### src/rtl/multicycle_control_fsm_pkg.sv
// Shared types and encodings for the multi-cycle RV32I control FSM.
package multicycle_control_fsm_pkg;

  typedef enum logic [3:0] {
    ST_RST      = 4'd0,
    ST_FETCH    = 4'd1,
    ST_DECODE   = 4'd2,
    ST_EXEC_R   = 4'd3,
    ST_EXEC_I   = 4'd4,
    ST_ALU_WB   = 4'd5,
    ST_MEM_ADDR = 4'd6,
    ST_MEM_RD   = 4'd7,
    ST_MEM_WB   = 4'd8,
    ST_MEM_WR   = 4'd9,
    ST_BRANCH   = 4'd10,
    ST_LUI      = 4'd11,
    ST_TRAP     = 4'd12
  } state_t;

  localparam logic [6:0] OP_R      = 7'b0110011;
  localparam logic [6:0] OP_I      = 7'b0010011;
  localparam logic [6:0] OP_LOAD   = 7'b0000011;
  localparam logic [6:0] OP_STORE  = 7'b0100011;
  localparam logic [6:0] OP_BRANCH = 7'b1100011;
  localparam logic [6:0] OP_LUI    = 7'b0110111;

  localparam logic [2:0] ALUOP_ARITH  = 3'd0;
  localparam logic [2:0] ALUOP_LOAD   = 3'd1;
  localparam logic [2:0] ALUOP_STORE  = 3'd2;
  localparam logic [2:0] ALUOP_BRANCH = 3'd3;
  localparam logic [2:0] ALUOP_LUI    = 3'd4;

  localparam logic [1:0] SRCB_RS2  = 2'b00;
  localparam logic [1:0] SRCB_FOUR = 2'b01;
  localparam logic [1:0] SRCB_IMM  = 2'b10;

  localparam logic [1:0] CAUSE_NONE    = 2'b00;
  localparam logic [1:0] CAUSE_ILLEGAL = 2'b01;
  localparam logic [1:0] CAUSE_TIMEOUT = 2'b10;

  function automatic logic is_mem_state(state_t s);
    return (s == ST_FETCH) || (s == ST_MEM_RD) || (s == ST_MEM_WR);
  endfunction

endpackage

### src/rtl/multicycle_control_fsm_mem_wait_timer.sv
// Memory wait counter: counts mem_ready-low cycles, flags the cycle on which the limit is hit.
module multicycle_control_fsm_mem_wait_timer #(
  parameter int WAIT_LIMIT = 16
) (
  input  logic clk,
  input  logic rst_n,
  input  logic clear,
  input  logic enable,
  output logic expired
);

  localparam int CNT_W = (WAIT_LIMIT > 0) ? $clog2(WAIT_LIMIT + 1) : 1;
  localparam logic [CNT_W-1:0] LAST = (WAIT_LIMIT > 0) ? CNT_W'(WAIT_LIMIT - 1) : '0;

  logic [CNT_W-1:0] count;

  always_ff @(posedge clk or negedge rst_n) begin
    if (!rst_n) begin
      count <= '0;
    end else if (clear) begin
      count <= '0;
    end else if (enable) begin
      count <= count + CNT_W'(1);
    end
  end

  // Fires on the WAIT_LIMIT-th consecutive low cycle, as the count reaches the limit.
  assign expired = (WAIT_LIMIT > 0) && enable && (count == LAST);

endmodule

### src/rtl/multicycle_control_fsm.sv
// Multi-cycle RV32I control FSM: sequences fetch/decode/execute/memory/writeback, traps on
// illegal opcodes and memory timeouts.
//
// state    | meaning
// RST      | post-reset idle, all strobes low
// FETCH    | read instruction at PC; on ready load IR and PC+4
// DECODE   | compute branch target into ALUOut, dispatch on op
// EXEC_R   | ALU rs1 op rs2
// EXEC_I   | ALU rs1 op imm
// ALU_WB   | write ALUOut to rd
// MEM_ADDR | compute effective address
// MEM_RD   | data read, wait for ready
// MEM_WB   | write MDR to rd
// MEM_WR   | data write, wait for ready
// BRANCH   | compare, conditional PC load from ALUOut
// LUI      | pass immediate, write rd
// TRAP     | absorbing error state
module multicycle_control_fsm
  import multicycle_control_fsm_pkg::*;
#(
  parameter int ALUOP_W    = 3,
  parameter int WAIT_LIMIT = 16,
  parameter int ENABLE_LUI = 1
) (
  input  logic               clk,
  input  logic               rst_n,
  input  logic [6:0]         op,
  input  logic               zero,
  input  logic               mem_ready,
  output logic               mem_req,
  output logic               IorD,
  output logic               MemRead,
  output logic               MemWrite,
  output logic               IRWrite,
  output logic               PCWrite,
  output logic               Branch,
  output logic               PCSource,
  output logic               ALUSrcA,
  output logic [1:0]         ALUSrcB,
  output logic [ALUOP_W-1:0] ALUOp,
  output logic               MemToReg,
  output logic               RegWrite,
  output logic               trap,
  output logic [1:0]         trap_cause,
  output logic [3:0]         state_dbg
);

  state_t     state;
  logic       is_store;
  logic       in_mem;
  logic       wait_expired;
  logic [2:0] alu_code;
  logic       unused_zero;

  // zero only qualifies Branch in the external PC-load gate.
  assign unused_zero = zero;

  assign in_mem = is_mem_state(state);

  multicycle_control_fsm_mem_wait_timer #(
    .WAIT_LIMIT(WAIT_LIMIT)
  ) u_mem_wait_timer (
    .clk    (clk),
    .rst_n  (rst_n),
    .clear  (!in_mem || mem_ready),
    .enable (in_mem && !mem_ready),
    .expired(wait_expired)
  );

  always_ff @(posedge clk or negedge rst_n) begin
    if (!rst_n) begin
      state      <= ST_RST;
      is_store   <= 1'b0;
      trap       <= 1'b0;
      trap_cause <= CAUSE_NONE;
    end else begin
      case (state)
        ST_RST: state <= ST_FETCH;
        ST_FETCH: begin
          if (mem_ready) begin
            state <= ST_DECODE;
          end else if (wait_expired) begin
            state      <= ST_TRAP;
            trap       <= 1'b1;
            trap_cause <= CAUSE_TIMEOUT;
          end
        end
        ST_DECODE: begin
          is_store <= (op == OP_STORE);
          if (op == OP_R) begin
            state <= ST_EXEC_R;
          end else if (op == OP_I) begin
            state <= ST_EXEC_I;
          end else if (op == OP_LOAD || op == OP_STORE) begin
            state <= ST_MEM_ADDR;
          end else if (op == OP_BRANCH) begin
            state <= ST_BRANCH;
          end else if (op == OP_LUI && ENABLE_LUI != 0) begin
            state <= ST_LUI;
          end else begin
            state      <= ST_TRAP;
            trap       <= 1'b1;
            trap_cause <= CAUSE_ILLEGAL;
          end
        end
        ST_EXEC_R, ST_EXEC_I: state <= ST_ALU_WB;
        ST_MEM_ADDR: state <= is_store ? ST_MEM_WR : ST_MEM_RD;
        ST_MEM_RD: begin
          if (mem_ready) begin
            state <= ST_MEM_WB;
          end else if (wait_expired) begin
            state      <= ST_TRAP;
            trap       <= 1'b1;
            trap_cause <= CAUSE_TIMEOUT;
          end
        end
        ST_MEM_WR: begin
          if (mem_ready) begin
            state <= ST_FETCH;
          end else if (wait_expired) begin
            state      <= ST_TRAP;
            trap       <= 1'b1;
            trap_cause <= CAUSE_TIMEOUT;
          end
        end
        ST_ALU_WB, ST_MEM_WB, ST_BRANCH, ST_LUI: state <= ST_FETCH;
        ST_TRAP: state <= ST_TRAP;
        default: state <= ST_RST;
      endcase
    end
  end

  // Moore decode; IRWrite/PCWrite in FETCH are the only outputs qualified by mem_ready.
  always_comb begin
    mem_req  = 1'b0;
    IorD     = 1'b0;
    MemRead  = 1'b0;
    MemWrite = 1'b0;
    IRWrite  = 1'b0;
    PCWrite  = 1'b0;
    Branch   = 1'b0;
    PCSource = 1'b0;
    ALUSrcA  = 1'b0;
    ALUSrcB  = SRCB_RS2;
    alu_code = ALUOP_ARITH;
    MemToReg = 1'b0;
    RegWrite = 1'b0;
    case (state)
      ST_FETCH: begin
        mem_req  = 1'b1;
        MemRead  = 1'b1;
        ALUSrcB  = SRCB_FOUR;
        alu_code = ALUOP_LOAD;
        IRWrite  = mem_ready;
        PCWrite  = mem_ready;
      end
      ST_DECODE: begin
        ALUSrcB  = SRCB_IMM;
        alu_code = ALUOP_BRANCH;
      end
      ST_EXEC_R: ALUSrcA = 1'b1;
      ST_EXEC_I: begin
        ALUSrcA = 1'b1;
        ALUSrcB = SRCB_IMM;
      end
      ST_ALU_WB: RegWrite = 1'b1;
      ST_MEM_ADDR: begin
        ALUSrcA  = 1'b1;
        ALUSrcB  = SRCB_IMM;
        alu_code = is_store ? ALUOP_STORE : ALUOP_LOAD;
      end
      ST_MEM_RD: begin
        mem_req = 1'b1;
        MemRead = 1'b1;
        IorD    = 1'b1;
      end
      ST_MEM_WB: begin
        RegWrite = 1'b1;
        MemToReg = 1'b1;
      end
      ST_MEM_WR: begin
        mem_req  = 1'b1;
        MemWrite = 1'b1;
        IorD     = 1'b1;
      end
      ST_BRANCH: begin
        ALUSrcA  = 1'b1;
        alu_code = ALUOP_BRANCH;
        Branch   = 1'b1;
        PCSource = 1'b1;
      end
      ST_LUI: begin
        ALUSrcB  = SRCB_IMM;
        alu_code = ALUOP_LUI;
        RegWrite = 1'b1;
      end
      default: ;
    endcase
  end

  assign ALUOp     = ALUOP_W'(alu_code);
  assign state_dbg = state;

endmodule

### config.mk
export PLATFORM = ihp-sg13g2
export DESIGN_NAME = multicycle_control_fsm
export DESIGN_NICKNAME = d
export VERILOG_FILES = /design/src/rtl/multicycle_control_fsm_pkg.sv /design/src/rtl/multicycle_control_fsm_mem_wait_timer.sv /design/src/rtl/multicycle_control_fsm.sv
export SDC_FILE = /design/constraint.sdc
export NUM_CORES = 1
export LEC_CHECK = 0
export ABC_AREA = 1
export BUFFER_PORTS_ARGS = -buffer_cell sg13g2_buf_1
export CORE_AREA = 25 25 88 91
export DETAILED_ROUTE_END_ITERATION = 6
export DIE_AREA = 0 0 113 116
export GPL_TIMING_DRIVEN = 0
export PLACE_DENSITY = 0.7
export SKIP_LAST_GASP = 1
export SYNTH_ARGS = -nofsm -noshare
export SYNTH_HDL_FRONTEND = slang
export SYNTH_SLANG_ARGS = --single-unit
### constraint.sdc
create_clock -name clk -period 0.9 [get_ports clk]
set_input_delay 0.18 -clock clk [delete_from_list [all_inputs] [get_ports clk]]
set_output_delay 0.18 -clock clk [all_outputs]
set_load 0.03 [all_outputs]
# Word level (Yosys, flattened, before mapping)
# Cells that the tools add are included.
dict set report classes {
  magnitude_cmp 0
  n_div 0
  multipliers 0
  n_bitwise 0
  n_eq_ne 26
  n_mux 41
  addsub 1
  reduce_logical 21
  shift 0
}
# cell n
set op_table {}
lappend op_table {{$mux W4} 8}
lappend op_table {{$pmux W4 S8} 1}
lappend op_table {{$eq A7 B6 Y1 const B} 3}
lappend op_table {{$eq A4 B4 Y1 const B} 5}
lappend op_table {{$eq A4 B3 Y1 const B} 4}
lappend op_table {{$mux W1} 16}
lappend op_table {{$mux W2} 8}
lappend op_table {{$ne A2 B2 Y1 const B} 6}
lappend op_table {{$pmux W3 S4} 1}
lappend op_table {{$mux W5} 2}
lappend op_table {{$eq A4 B2 Y1 const B} 2}
lappend op_table {{$pmux W2 S2} 2}
lappend op_table {{$reduce_and A8 Y1} 1}
lappend op_table {{$reduce_or A2 Y1} 4}
lappend op_table {{$reduce_or A4 Y1} 2}
lappend op_table {{$eq A7 B2 Y1 const B} 1}
lappend op_table {{$eq A7 B5 Y1 const B} 1}
lappend op_table {{$eq A7 B7 Y1 const B} 1}
lappend op_table {{$mux W3} 2}
lappend op_table {{$reduce_or A3 Y1} 2}
lappend op_table {{$add A5 B1 Y5 const B} 1}
lappend op_table {{$eq A5 B4 Y1 const B} 1}
lappend op_table {{$reduce_or A5 Y1} 1}
lappend op_table {{$eq A4 B1 Y1 const B} 1}
lappend op_table {{7 further kinds} 13}
dict set report totals {
  wordCells 94
  output_inout_bits 23
  ff_bits 13
  mem_bits_ro 0
  ramBits 0
  input_bits 11
  n_memories 0
  latchBits 0
}

# Depth between registers and ports, before layout
# Gate-level depths: netlist of run 1.
dict set report depth {
  ltp_word 8
  depth_mapped 9
  depth_no_buf 9
}

# By module
# Synthesis of run 1 repeated with hierarchy kept, for this count alone.
dict set report hier_totals {
  hier_cells 132
  area_unflattened_um2 1638.4
}
# module cells_per_inst area_per_inst_um2 instances
set by_module_without_submodules {}
lappend by_module_without_submodules {multicycle_control_fsm 106 1217.4 1}
lappend by_module_without_submodules {multicycle_control_fsm_mem_wait_timer 26 420.9 1}

# Worst setup path before layout of run 1
# OpenSTA, ideal clock, no wires.
dict set report synth_timing {
  kind {reg-to-reg}
  from {register state[2], in the netlist state_dbg[2]}
  to {register state[2], in the netlist state_dbg[2]}
  setup_time_ns 0.128
  arrival_time_ns 1.171
  path_buffers 0
  setup_slack_ns -0.399
  stages_incl_launch_ff 8
  synth_period_minus_slack_ns 1.299
  path_cell_list {dfrbpq_1 nor2_2 nand2_2 nand3_1 nand3_1 nand2_1 nand2_1 nand3_1}
}
dict set report synth_between {
  elab_chain_len 8
  word_cells_on_any_way 24
}
# item line_no
set synth_rtl {}
lappend synth_rtl {{start: declaration} multicycle_control_fsm.sv:48} ;# state_t state;
lappend synth_rtl {{start signal: assignment} multicycle_control_fsm.sv:107} ;# ST_MEM_ADDR: state <= is_store ? ST_MEM_WR : ST_MEM_RD;
lappend synth_rtl {{$eq A4 B1 Y1 or $eq A4 B3 Y1 (tied branches)} {multicycle_control_fsm_pkg.sv:42, multicycle_control_fsm.sv:77}}
lappend synth_rtl {{$logic_or A1 B1 Y1 (2 in series)} multicycle_control_fsm_pkg.sv:42} ;# return (s == ST_FETCH) || (s == ST_MEM_RD) || (s == ST_MEM_WR);
lappend synth_rtl {{$logic_and A1 B1 Y1} multicycle_control_fsm.sv:66} ;# .enable (in_mem && !mem_ready),
lappend synth_rtl {{$logic_and A1 B1 Y1} multicycle_control_fsm_mem_wait_timer.sv:28} ;# assign expired = (WAIT_LIMIT > 0) && enable && (count == LAST);
lappend synth_rtl {{$mux W4} n/a}
lappend synth_rtl {{$mux W4 (on tied branches)} n/a}
lappend synth_rtl {{$pmux W4 S8 *} multicycle_control_fsm.sv:77} ;# case (state)
# Mark *: on every way between the ends. The rest lies on a longest branch, timed or not.
# A chain may end at the register's enable or synchronous reset.

# Worst setup path after layout of run 1
dict set report layout_timing {
  from {register state[1], in the netlist state_dbg[1]}
  to {output ALUSrcA}
}
dict set report layout_between {
  elab_chain_len 3
  word_cells_on_any_way 6
}
# item line_no
set layout_rtl {}
lappend layout_rtl {{$eq A4 B4 Y1, or another cell as far along} multicycle_control_fsm.sv:148} ;# case (state)
lappend layout_rtl {{$reduce_or A4 Y1 (no line) *} n/a}
lappend layout_rtl {{$mux W1 *} multicycle_control_fsm.sv:148}
lappend layout_rtl {{end: declaration} multicycle_control_fsm.sv:38} ;# output logic ALUSrcA,
# Marked as above.

==> results of run 1 <==
## critical path, stage by stage, from the launching register on
cell and delay, ns:
dfrbpq_2 0.23, buf_1 0.08, nor2_2 0.08, nand2_2 0.06, nor2_1 0.08, inv_1 0.08, nand3_1 0.10, buf_4 0.14
## report_power, final
| group | internal, mW | switching (mW) | total, mW |
|---|---|---|---|
| Sequential | 0.955 | 0.101 | 1.06 |
| Clock | 0.0706 | 0.123 | 0.194 |
| Combinational | 0.859 | 1.12 | 1.98 |
| Total | 1.89 | 1.34 | 3.23 |
## what timing repair did
item	CTS	global route
endpoints found under the setup margin	28	31
setup buffers	34	11
pin swaps	16	13
gates resized for setup	57	29
## Yosys cell counts
cell	count
nand2_1	30
nor2_1	22
inv_1	21
dfrbpq_1	13
nand3_1	11
nor3_1	6
a21oi_1	4
nor2_2	4
o21ai_1	4
buf_1	2
inv_2	2
nand2_2	2
nand2b_1	2
nand3b_1	2
nand4_1	2
nor2b_1	2
a21o_1	1
and2_1	1
nor2b_2	1
## metrics by stage
| stage | power [mW] | setup WS [ns] | cell area (sq um) | instances | hold slack [ns] |
|---|---|---|---|---|---|
| global placement | 2.22 | -0.251 | 1840 | 164 | 0.262 |
| global route | 3.41 | -0.396 | 2600 | 212 | 0.190 |
| detailed placement | 2.25 | -0.280 | 1850 | 166 | 0.263 |
| finish | 3.23 | -0.316 | 2600 | 212 | 0.195 |
| floorplan | 1.89 | -0.312 | 1600 | 132 | 0.246 |
| CTS | 2.89 | -0.209 | 2360 | 203 | 0.201 |
## worst max-delay path by stage
stage	start	to	slack [ns]	cells past startpoint
3_5_place_dp	state_dbg[3]$_DFF_PN0_	state_dbg[0]$_DFF_PN0_	-0.28	9
4_1_cts	state_dbg[3]$_DFF_PN0_	PCWrite	-0.21	6
2_1_floorplan	state_dbg[3]$_DFF_PN0_	state_dbg[2]$_DFF_PN0_	-0.31	8
3_3_place_gp	state_dbg[3]$_DFF_PN0_	state_dbg[0]$_DFF_PN0_	-0.25	9
5_1_grt	state_dbg[2]$_DFF_PN0_	state_dbg[0]$_DFF_PN0_	-0.40	9
6_report	state_dbg[1]$_DFF_PN0_	ALUSrcA	-0.32	7
## state kept, by name, summed over array words and instances (netlist names)
signal                  flops
state_dbg                   4
u_mem_wait_timer.count      5
trap_cause                  2
trap                        1
is_store                    1
## kinds of logic after synthesis
logic type             after synthesis
AOI/OAI and AO/OA                    9
buffers and inverters               25
DFF                                 13
and+or+nand+nor                     85
## metal layers
metal / wire [um] / global-route usage, % / vias to the layer above
Metal1: - / - / 582
Metal4: 383 / 0 / 0
Metal2: 2730 / 12.7 / 518
Metal5: 0 / 0 / -
Metal3: 1960 / 7.14 / 56
## final cells by class
cell class	count	area share, %
Multi-Input combinational cell	94	34.2
Timing Repair Buffer	77	33.3
Sequential cell	13	24.8
Inverter	23	6.08
Clock buffer	3	1.05
Buffer	1	0.349
Clock inverter	1	0.210
==> results.ini, run 1 <==
[pwr]
p_leak_nw=112
power.density_nw_per_um2=1240
ir_drop_uv=7760

[logic_synthesis]
synth-xor-area-share_pct=0
yosys_warnings=1
muxShareOfSynthArea_pct=0
synth_comb_area_leader=simple AND/OR/NAND/NOR gates
yosys.area.top_type=dfrbpq_1
synth-seq-cells=13
synth.top_cells.by_area=dfrbpq_1 41%, nand2_1 14%, nor2_1 10%, inv_1 7.3%, nand3_1 6.4%
syn-cell-area_sq_um=1570
synth-compound-area-share_pct=5.44
synth-simple-area-share_pct=44.8
synth_nets=143
synthCells=132
synth.distinct_cells=19
synth_top_area_share_pct=40.6
ys_seq_area_share_pct=40.6
syn_avg_cell_area_sq_um=11.9

[global_route]
grt_pass1_wl_um=7150
grt_usage_pct=4.82
grt_overflow=0
grt_max_degree=9
grt_pass1_vias=1073
antenna_found_initial=0

[die]
die_w_um=113
start_util_pct=39.1
dieArea_sq_um=13100
ios=34
row_count=17
die_y_um=116
core_area_sq_um=4010
taps=0

[detailed_routing]
first_pass_iters=4
avgRoutedWirePerCell_um=23.9
route.detailed.drc=0
antenna_left=0
vias=1156
via_per_inst=5.45
drt_iter0_drc=82
routed_wirelength_um=5070

[timing]
grt_setup_unrepaired=yes
fmax_ghz=0.822
fin_tns_setup_ns=-5.34
period_share_pct=135
timing.slew.headroom_pct=90.6
maxSlewViolCount=0
finalHoldViolations=0
fin_skew_ns=0.00531
worstMarginPinSlew_ns=0.237
drv_fanout=0
setup_viol=28
period_needed_ns=1.22
setup_slack_ns=-0.316

[clock_tree]
clkSinkCount=13
insertion_delay_ns=0.18
cts_made_buffers=3
cts_hold_buf=0
path_clk_slew_ns=0.08
cts_tree=done
clk_path_buf_depth=2
cts_max_level=1
cts-root-buf=buf_2

[hold_path]
holdPathStages=3
hp-start=op[5]
hold_path.class=primary input to flop
whs_endpoint=is_store$_DFFE_PN0P_

[cells_and_area]
final_cell_mix=45 x buf_1, 18 x buf_2, 17 x nand2_1, 16 x nor2_1, 15 x nand2_2
num-fill-cells=201
final_common_cell=buf_1
antenna_cells=0
syn_to_final_growth_pct=65.6
seq_area_sq_um=644
post-route-util_pct=64.8
nets=224
drive_gt1_share_pct=38.7
multi_input_area_sq_um=889

[worst_setup_path]
worstPathRequired_ns=0.72
worstSetupStartpointType=flop
r2r_slack_ns=-0.31
end_kind=primary output
cp_max_fo=5
r2r_end=state_dbg[0]$_DFF_PN0_
reg2reg_depth=9
reg2reg_from=state_dbg[2]$_DFF_PN0_
crit_arrival_ns=1.04
path_class=flop to primary output

[job]
maxCapViolations=0

[place]
dp_hpwl_um=3040
portBuffers=32
gp_congestion=0.530

[run_status]
outcome=finished with violations
violations=setup timing

Note: power is estimated with default switching activity, not from simulation.
==> run 2: changes to the inputs <==
- SETUP_SLACK_MARGIN: not set -> 0.1
==> run 2 against run 1 <==
The flow still finishes with violations (setup timing); die area unchanged; first-iteration DRC count is 46% higher; final cell count rose by 0.94%; clock power barely moved; combinational power increased by 13%; flip-flop and latch count unchanged; clock skew decreased by 0.0021 ns; critical path depth up 4; hold slack improved by 0.011 ns; via count rose by 4.4%; design area rose by 3.1%; largest power group unchanged.
==> results.ini, run 2 (synthesis gave the netlist of run 1 again) <==
[cells_and_area]
final_common_cell=buf_1  ; unchanged
regMostFlops=u_mem_wait_timer.count  ; unchanged
antenna_cells=0  ; unchanged
num-fill-cells=181  ; was 201
largest_register_ffs=5  ; unchanged
syn_to_final_growth_pct=70.7  ; was 65.6%
drive_gt1_share_pct=43.0  ; was 38.7%
nets=226  ; was 224
final_cell_mix=43 x buf_1, 18 x buf_2, 17 x nand2_2, 16 x buf_8, 15 x nand2_1  ; was 45 x buf_1, 18 x buf_2, 17 x nand2_1, 16 x nor2_1, 15 x nand2_2

[detailed_routing]
via_per_inst=5.64  ; was 5.45
drt_iter0_drc=120  ; was 82
antenna_left=0  ; unchanged
route.detailed.drc=0  ; unchanged
vias=1207  ; was 1156
avgRoutedWirePerCell_um=24.9  ; was 23.9 um
routed_wirelength_um=5320  ; was 5070 um
first_pass_iters=4  ; unchanged

[place]
dp_slack_ns=-0.264  ; was -0.280 ns
portBuffers=32  ; unchanged
dp_hpwl_um=3050  ; was 3040 um
gp_congestion=0.542  ; was 0.530

[global_route]
grt_max_degree=9  ; unchanged
grt_pass1_wl_um=6680  ; was 7150 um
grt_pass1_vias=1045  ; was 1073
antenna_found_initial=0  ; unchanged
grt_usage_pct=4.45  ; was 4.82%
grt_overflow=0  ; unchanged

[run_status]
violations=setup timing  ; unchanged
outcome=finished with violations  ; unchanged

[pwr]
ir_drop_uv=19500  ; was 7760 uV
power.density_nw_per_um2=1310  ; was 1240 nW/um^2
power_mw=3.50  ; was 3.23 mW
p_leak_nw=112  ; about the same

[timing]
timing.slew.headroom_pct=89.9  ; was 90.6%
maxSlewViolCount=0  ; unchanged
fmax_ghz=0.842  ; was 0.822 GHz
setup_viol=29  ; was 28
worstMarginPinSlew_ns=0.252  ; was 0.237 ns
drv_fanout=0  ; unchanged
period_needed_ns=1.19  ; was 1.22 ns
grt_setup_unrepaired=yes  ; unchanged
fin_skew_ns=0.00316  ; was 0.00531 ns
setup_slack_ns=-0.288  ; was -0.316 ns
period_share_pct=132  ; was 135%
finalHoldViolations=0  ; unchanged

[worst_setup_path]
r2r_slack_ns=-0.29  ; was -0.31 ns
path_class=flop to flop  ; was flop to primary output
cp_max_fo=5  ; unchanged
end_kind=flop  ; was primary output
reg2reg_depth=11  ; was 9
crit_arrival_ns=1.26  ; was 1.04 ns
worstPathRequired_ns=0.97  ; was 0.72 ns
reg2reg_from=state_dbg[1]$_DFF_PN0_  ; was state_dbg[2]$_DFF_PN0_
worstSetupStartpointType=flop  ; unchanged
r2r_end=state_dbg[0]$_DFF_PN0_  ; unchanged

[hold_path]
hp-start=op[5]  ; unchanged
whs_endpoint=is_store$_DFFE_PN0P_  ; unchanged
holdPathStages=3  ; unchanged
hold_path.class=primary input to flop  ; unchanged

[die]
die_w_um=113  ; unchanged
dieArea_sq_um=13100  ; unchanged
row_count=17  ; unchanged
taps=0  ; unchanged
start_util_pct=39.1  ; unchanged
ios=34  ; unchanged
die_y_um=116  ; unchanged
core_area_sq_um=4010  ; unchanged

[clock_tree]
insertion_delay_ns=0.17  ; was 0.18 ns
cts_max_level=1  ; unchanged
path_clk_slew_ns=0.08  ; about the same
clkSinkCount=13  ; unchanged
cts_hold_buf=0  ; unchanged
cts_tree=done  ; unchanged
cts_made_buffers=3  ; unchanged
clk_path_buf_depth=2  ; unchanged
cts-root-buf=buf_2  ; unchanged

[job]
maxCapViolations=0  ; unchanged

==> run 2: cell types whose count changed in the layout (fill, tap and decap cells not counted), sizes merged <==
| cell | change |
|---|---|
| buf | +2 |
==> run 2: cell type report <==
type                            instances  area, sq um  share of cell area [%]
Buffer                                  2         32.7                    1.22
Clock buffer                            3         27.2                    1.02
Clock inverter                          1         5.44                   0.203
Inverter                               23          154                    5.76
Multi-Input combinational cell         94          902                    33.7
Sequential cell                        13          644                    24.1
Timing Repair Buffer                   78          911                    34.0
==> run 2: critical path, stage by stage, from the launching register on <==
cell and delay, ns:
dfrbpq_2 0.26, buf_8 0.10, nand2_2 0.06, inv_2 0.05, nand2_2 0.08, nand3_1 0.10
nand3_1 0.14, buf_4 0.13, inv_4 0.03, nor2_2 0.03, nor2_2 0.06, nand2_2 0.04
==> run 2: power by group <==
group	total (mW)	switching (mW)	internal (mW)
clock	0.197	0.126	0.0707
sequential	1.08	0.122	0.955
combinational	2.23	1.17	1.06
==> run 2: worst max-delay path by stage <==
stage	startpoint	end	slack [ns]
final	state_dbg[1]$_DFF_PN0_	state_dbg[0]$_DFF_PN0_	-0.29
after global routing	state_dbg[1]$_DFF_PN0_	state_dbg[0]$_DFF_PN0_	-0.37
after CTS	state_dbg[3]$_DFF_PN0_	ALUSrcA	-0.21
after detailed placement	state_dbg[3]$_DFF_PN0_	state_dbg[0]$_DFF_PN0_	-0.26
after global placement	state_dbg[2]$_DFF_PN0_	state_dbg[0]$_DFF_PN0_	-0.26
after floorplan	state_dbg[3]$_DFF_PN0_	state_dbg[2]$_DFF_PN0_	-0.31
==> run 2: through the flow <==
| step | instance area (sq um) | util (%) | hold WS, ns | TNS [ns] | cells |
|---|---|---|---|---|---|
| after floorplan | 1620 | - | 0.246 | -2.63 | 132 |
| after global placement | 1850 | 46.2 | 0.261 | -2.07 | 164 |
| after detailed placement | 1870 | 46.6 | 0.264 | -2.22 | 166 |
| after CTS | 2340 | 58.5 | 0.204 | -3.84 | 195 |
| after global routing | 2680 | 66.7 | 0.217 | -8.42 | 214 |
| final | 2680 | 66.7 | 0.206 | -6.27 | 214 |
==> run 2: what timing repair did <==
item,4_1_cts,5_1_grt
gates resized for setup,60,33
pin swaps,16,17
setup buffers,25,19
setup endpoints to repair,29,33
==> run 2: per-layer routing <==
metal,GRT usage [%],wire length [um],up-vias
Metal5,0,0,-
Metal4,0,535,2
Metal3,6.63,2020,74
Metal2,11.6,2770,547
Metal1,-,-,584
==> run 3: changes to the inputs <==
- CTS_BUF_LIST: not set -> sg13g2_buf_16
==> run 3 against run 2 <==
First-iteration DRC count shrank 31%; hold slack gained 0.061 ns; critical path type unchanged; clock power increased to 3.4 times the previous value; design area is 0.34% lower; flip-flop and latch count did not move; the run still ends with setup timing unresolved; total power grew 7.6%; setup slack improved by 0.034 ns; final cell count up 1.4%; combinational power shrank 9.0%; largest power group unchanged; global-route usage increased by 0.44 points; sequential power barely moved; non-clock buffer count grew 3.
==> results.ini, run 3 (synthesis gave the netlist of run 1 again) <==
[clock_tree]
path_clk_slew_ns=0.02  ; was 0.08 ns
cts-root-buf=buf_16  ; was buf_2
cts_max_level=1  ; unchanged
insertion_delay_ns=0.12  ; was 0.17 ns
cts_tree=done  ; unchanged
clk_path_buf_depth=2  ; unchanged
cts_made_buffers=3  ; unchanged
cts_hold_buf=0  ; unchanged
clkSinkCount=13  ; unchanged

[global_route]
use_metal4_pct=0.844  ; was 0%
antenna_found_initial=0  ; unchanged
grt_overflow=0  ; unchanged
grt.metal3_usage_pct=6.33  ; was 6.63%
busiest_layer=Metal2  ; unchanged
grt_pass1_vias=1052  ; was 1045
grt_max_degree=9  ; unchanged
grt_pass1_wl_um=7140  ; was 6680 um
grt_use_metal2_pct=13.2  ; was 11.6%
grt_usage_pct=4.88  ; was 4.45%

[cells_and_area]
antenna_cells=0  ; unchanged
drive_gt1_share_pct=36.4  ; was 43.0%
regMostFlops=u_mem_wait_timer.count  ; unchanged
final_common_cell=buf_1  ; unchanged
largest_register_ffs=5  ; unchanged
syn_to_final_growth_pct=70.1  ; was 70.7%
final_cells=217  ; was 214
nets=229  ; was 226
final_cell_mix=55 x buf_1, 17 x nand2_1, 15 x inv_1, 15 x nand2_2, 15 x buf_2  ; was 43 x buf_1, 18 x buf_2, 17 x nand2_2, 16 x buf_8, 15 x nand2_1
num-fill-cells=187  ; was 181

[worst_setup_path]
cp_num_buf_inv=2  ; was 4
cp_max_fo=6  ; was 5
reg2reg_depth=9  ; was 11
end_kind=flop  ; unchanged
worstSetupStartpointType=flop  ; unchanged
max_stage_delay_ns=0.24  ; was 0.26 ns
cp_cell_sequence=nor2_2, buf_2, nand2_2, nand3_1, nand3_1, buf_2, nand2_2, nand2_2, nand3_1  ; was buf_8, nand2_2, inv_2, nand2_2, nand3_1, nand3_1, buf_4, inv_4, nor2_2, nor2_2, nand2_2
critPathSlowestCell=dfrbpq_2  ; unchanged
reg2reg_from=state_dbg[3]$_DFF_PN0_  ; was state_dbg[1]$_DFF_PN0_
crit_arrival_ns=1.14  ; was 1.26 ns
r2r_end=state_dbg[2]$_DFF_PN0_  ; was state_dbg[0]$_DFF_PN0_
crit_family=simple AND/OR/NAND/NOR gates  ; unchanged
r2r_slack_ns=-0.25  ; was -0.29 ns
path_class=flop to flop  ; unchanged
worstPathRequired_ns=0.89  ; was 0.97 ns

[hold_path]
holdPathStages=3  ; unchanged
hold_path.class=primary input to flop  ; unchanged
whs_endpoint=is_store$_DFFE_PN0P_  ; unchanged
hp-start=op[5]  ; unchanged

[timing]
period_needed_ns=1.15  ; was 1.19 ns
maxSlewViolCount=0  ; unchanged
worstMarginPinSlew_ns=0.248  ; was 0.252 ns
timing.slew.headroom_pct=90.1  ; was 89.9%
grt_setup_unrepaired=yes  ; unchanged
fin_skew_ns=0.00149  ; was 0.00316 ns
finalHoldViolations=0  ; unchanged
fmax_ghz=0.867  ; was 0.842 GHz
setup_slack_ns=-0.253  ; was -0.288 ns
drv_fanout=0  ; unchanged
holdWs_ns=0.267  ; was 0.206 ns
period_share_pct=128  ; was 132%
setup_viol=29  ; unchanged

[detailed_routing]
routed_wirelength_um=5330  ; was 5320 um
vias=1192  ; was 1207
drt_iter0_drc=83  ; was 120
first_pass_iters=4  ; unchanged
route.detailed.drc=0  ; unchanged
avgRoutedWirePerCell_um=24.5  ; was 24.9 um
antenna_left=0  ; unchanged
via_per_inst=5.49  ; was 5.64

[job]
maxCapViolations=0  ; unchanged

[place]
gp_congestion=0.542  ; unchanged
portBuffers=32  ; unchanged
dp_hpwl_um=3050  ; unchanged
dp.cells=166  ; unchanged

[die]
start_util_pct=39.1  ; unchanged
ios=34  ; unchanged
dieArea_sq_um=13100  ; unchanged
core_area_sq_um=4010  ; unchanged
taps=0  ; unchanged
row_count=17  ; unchanged
die_w_um=113  ; unchanged
die_y_um=116  ; unchanged

[run_status]
violations=setup timing  ; unchanged
outcome=finished with violations  ; unchanged

[pwr]
p_leak_nw=111  ; was 112 nW
ir_drop_uv=18800  ; was 19500 uV
power.density_nw_per_um2=1410  ; was 1310 nW/um^2

## run 3: changes by cell type in the layout (fill, tap and decap cells not counted), sizes merged
cell	delta
buf	+3
## run 3: power breakdown
| group | total (mW) | switching, mW | internal, mW |
|---|---|---|---|
| logic | 2.03 | 1.15 | 0.879 |
| clock network | 0.666 | 0.177 | 0.489 |
| registers | 1.07 | 0.107 | 0.968 |
## run 3: layer usage
| layer | vias up | wire, um |
|---|---|---|
| Metal2 | 533 | 2900 |
| Metal1 | 592 | - |
| Metal4 | 2 | 497 |
| Metal5 | - | 3 |
| Metal3 | 65 | 1930 |
## run 3: worst max-delay path by stage
stage / startpoint / to / slack, ns / cells past startpoint
3_5_place_dp: state_dbg[3]$_DFF_PN0_ / state_dbg[0]$_DFF_PN0_ / -0.26 / 9
5_1_grt: u_mem_wait_timer.count[0]$_DFF_PN0_ / state_dbg[0]$_DFF_PN0_ / -0.34 / 10
4_1_cts: state_dbg[1]$_DFF_PN0_ / state_dbg[3]$_DFF_PN0_ / -0.14 / 11
3_3_place_gp: state_dbg[2]$_DFF_PN0_ / state_dbg[0]$_DFF_PN0_ / -0.26 / 9
2_1_floorplan: state_dbg[3]$_DFF_PN0_ / state_dbg[2]$_DFF_PN0_ / -0.31 / 8
6_report: state_dbg[3]$_DFF_PN0_ / state_dbg[2]$_DFF_PN0_ / -0.25 / 9
## run 3: tightest hold or removal path, delay by kind of cell
kind            cells  cell delay [ns]
compound gates      1             0.05
simple gates        1             0.06
buf+inv             1             0.07
## run 3: layout make-up
class | instances | area [sq um] | area share (%)
flip-flops and latches | 13 | 644 | 24.1
clock inverters | 1 | 5.44 | 0.204
plain buffers | 2 | 32.7 | 1.22
multi-input cells | 94 | 902 | 33.8
clock buffers | 3 | 136 | 5.10
repair buffers | 81 | 791 | 29.7
inverters | 23 | 156 | 5.85
## run 3: repair_timing
| item | in CTS | in global routing |
|---|---|---|
| setup endpoints to repair | 29 | 30 |
| setup buffers | 27 | 20 |
| resized for setup | 51 | 22 |
| pin swaps | 13 | 15 |
## run 3: metrics by stage
stage	TNS, ns	util (%)	power, mW	instance area [sq um]	setup slack, ns
global placement	-2.07	46.2	2.24	1850	-0.257
floorplan	-2.63	-	1.90	1620	-0.312
global route	-6.96	66.5	3.98	2670	-0.343
CTS	-2.38	60.4	3.38	2420	-0.142
detailed placement	-2.22	46.6	2.26	1870	-0.264
finish	-5.09	66.5	3.77	2670	-0.253
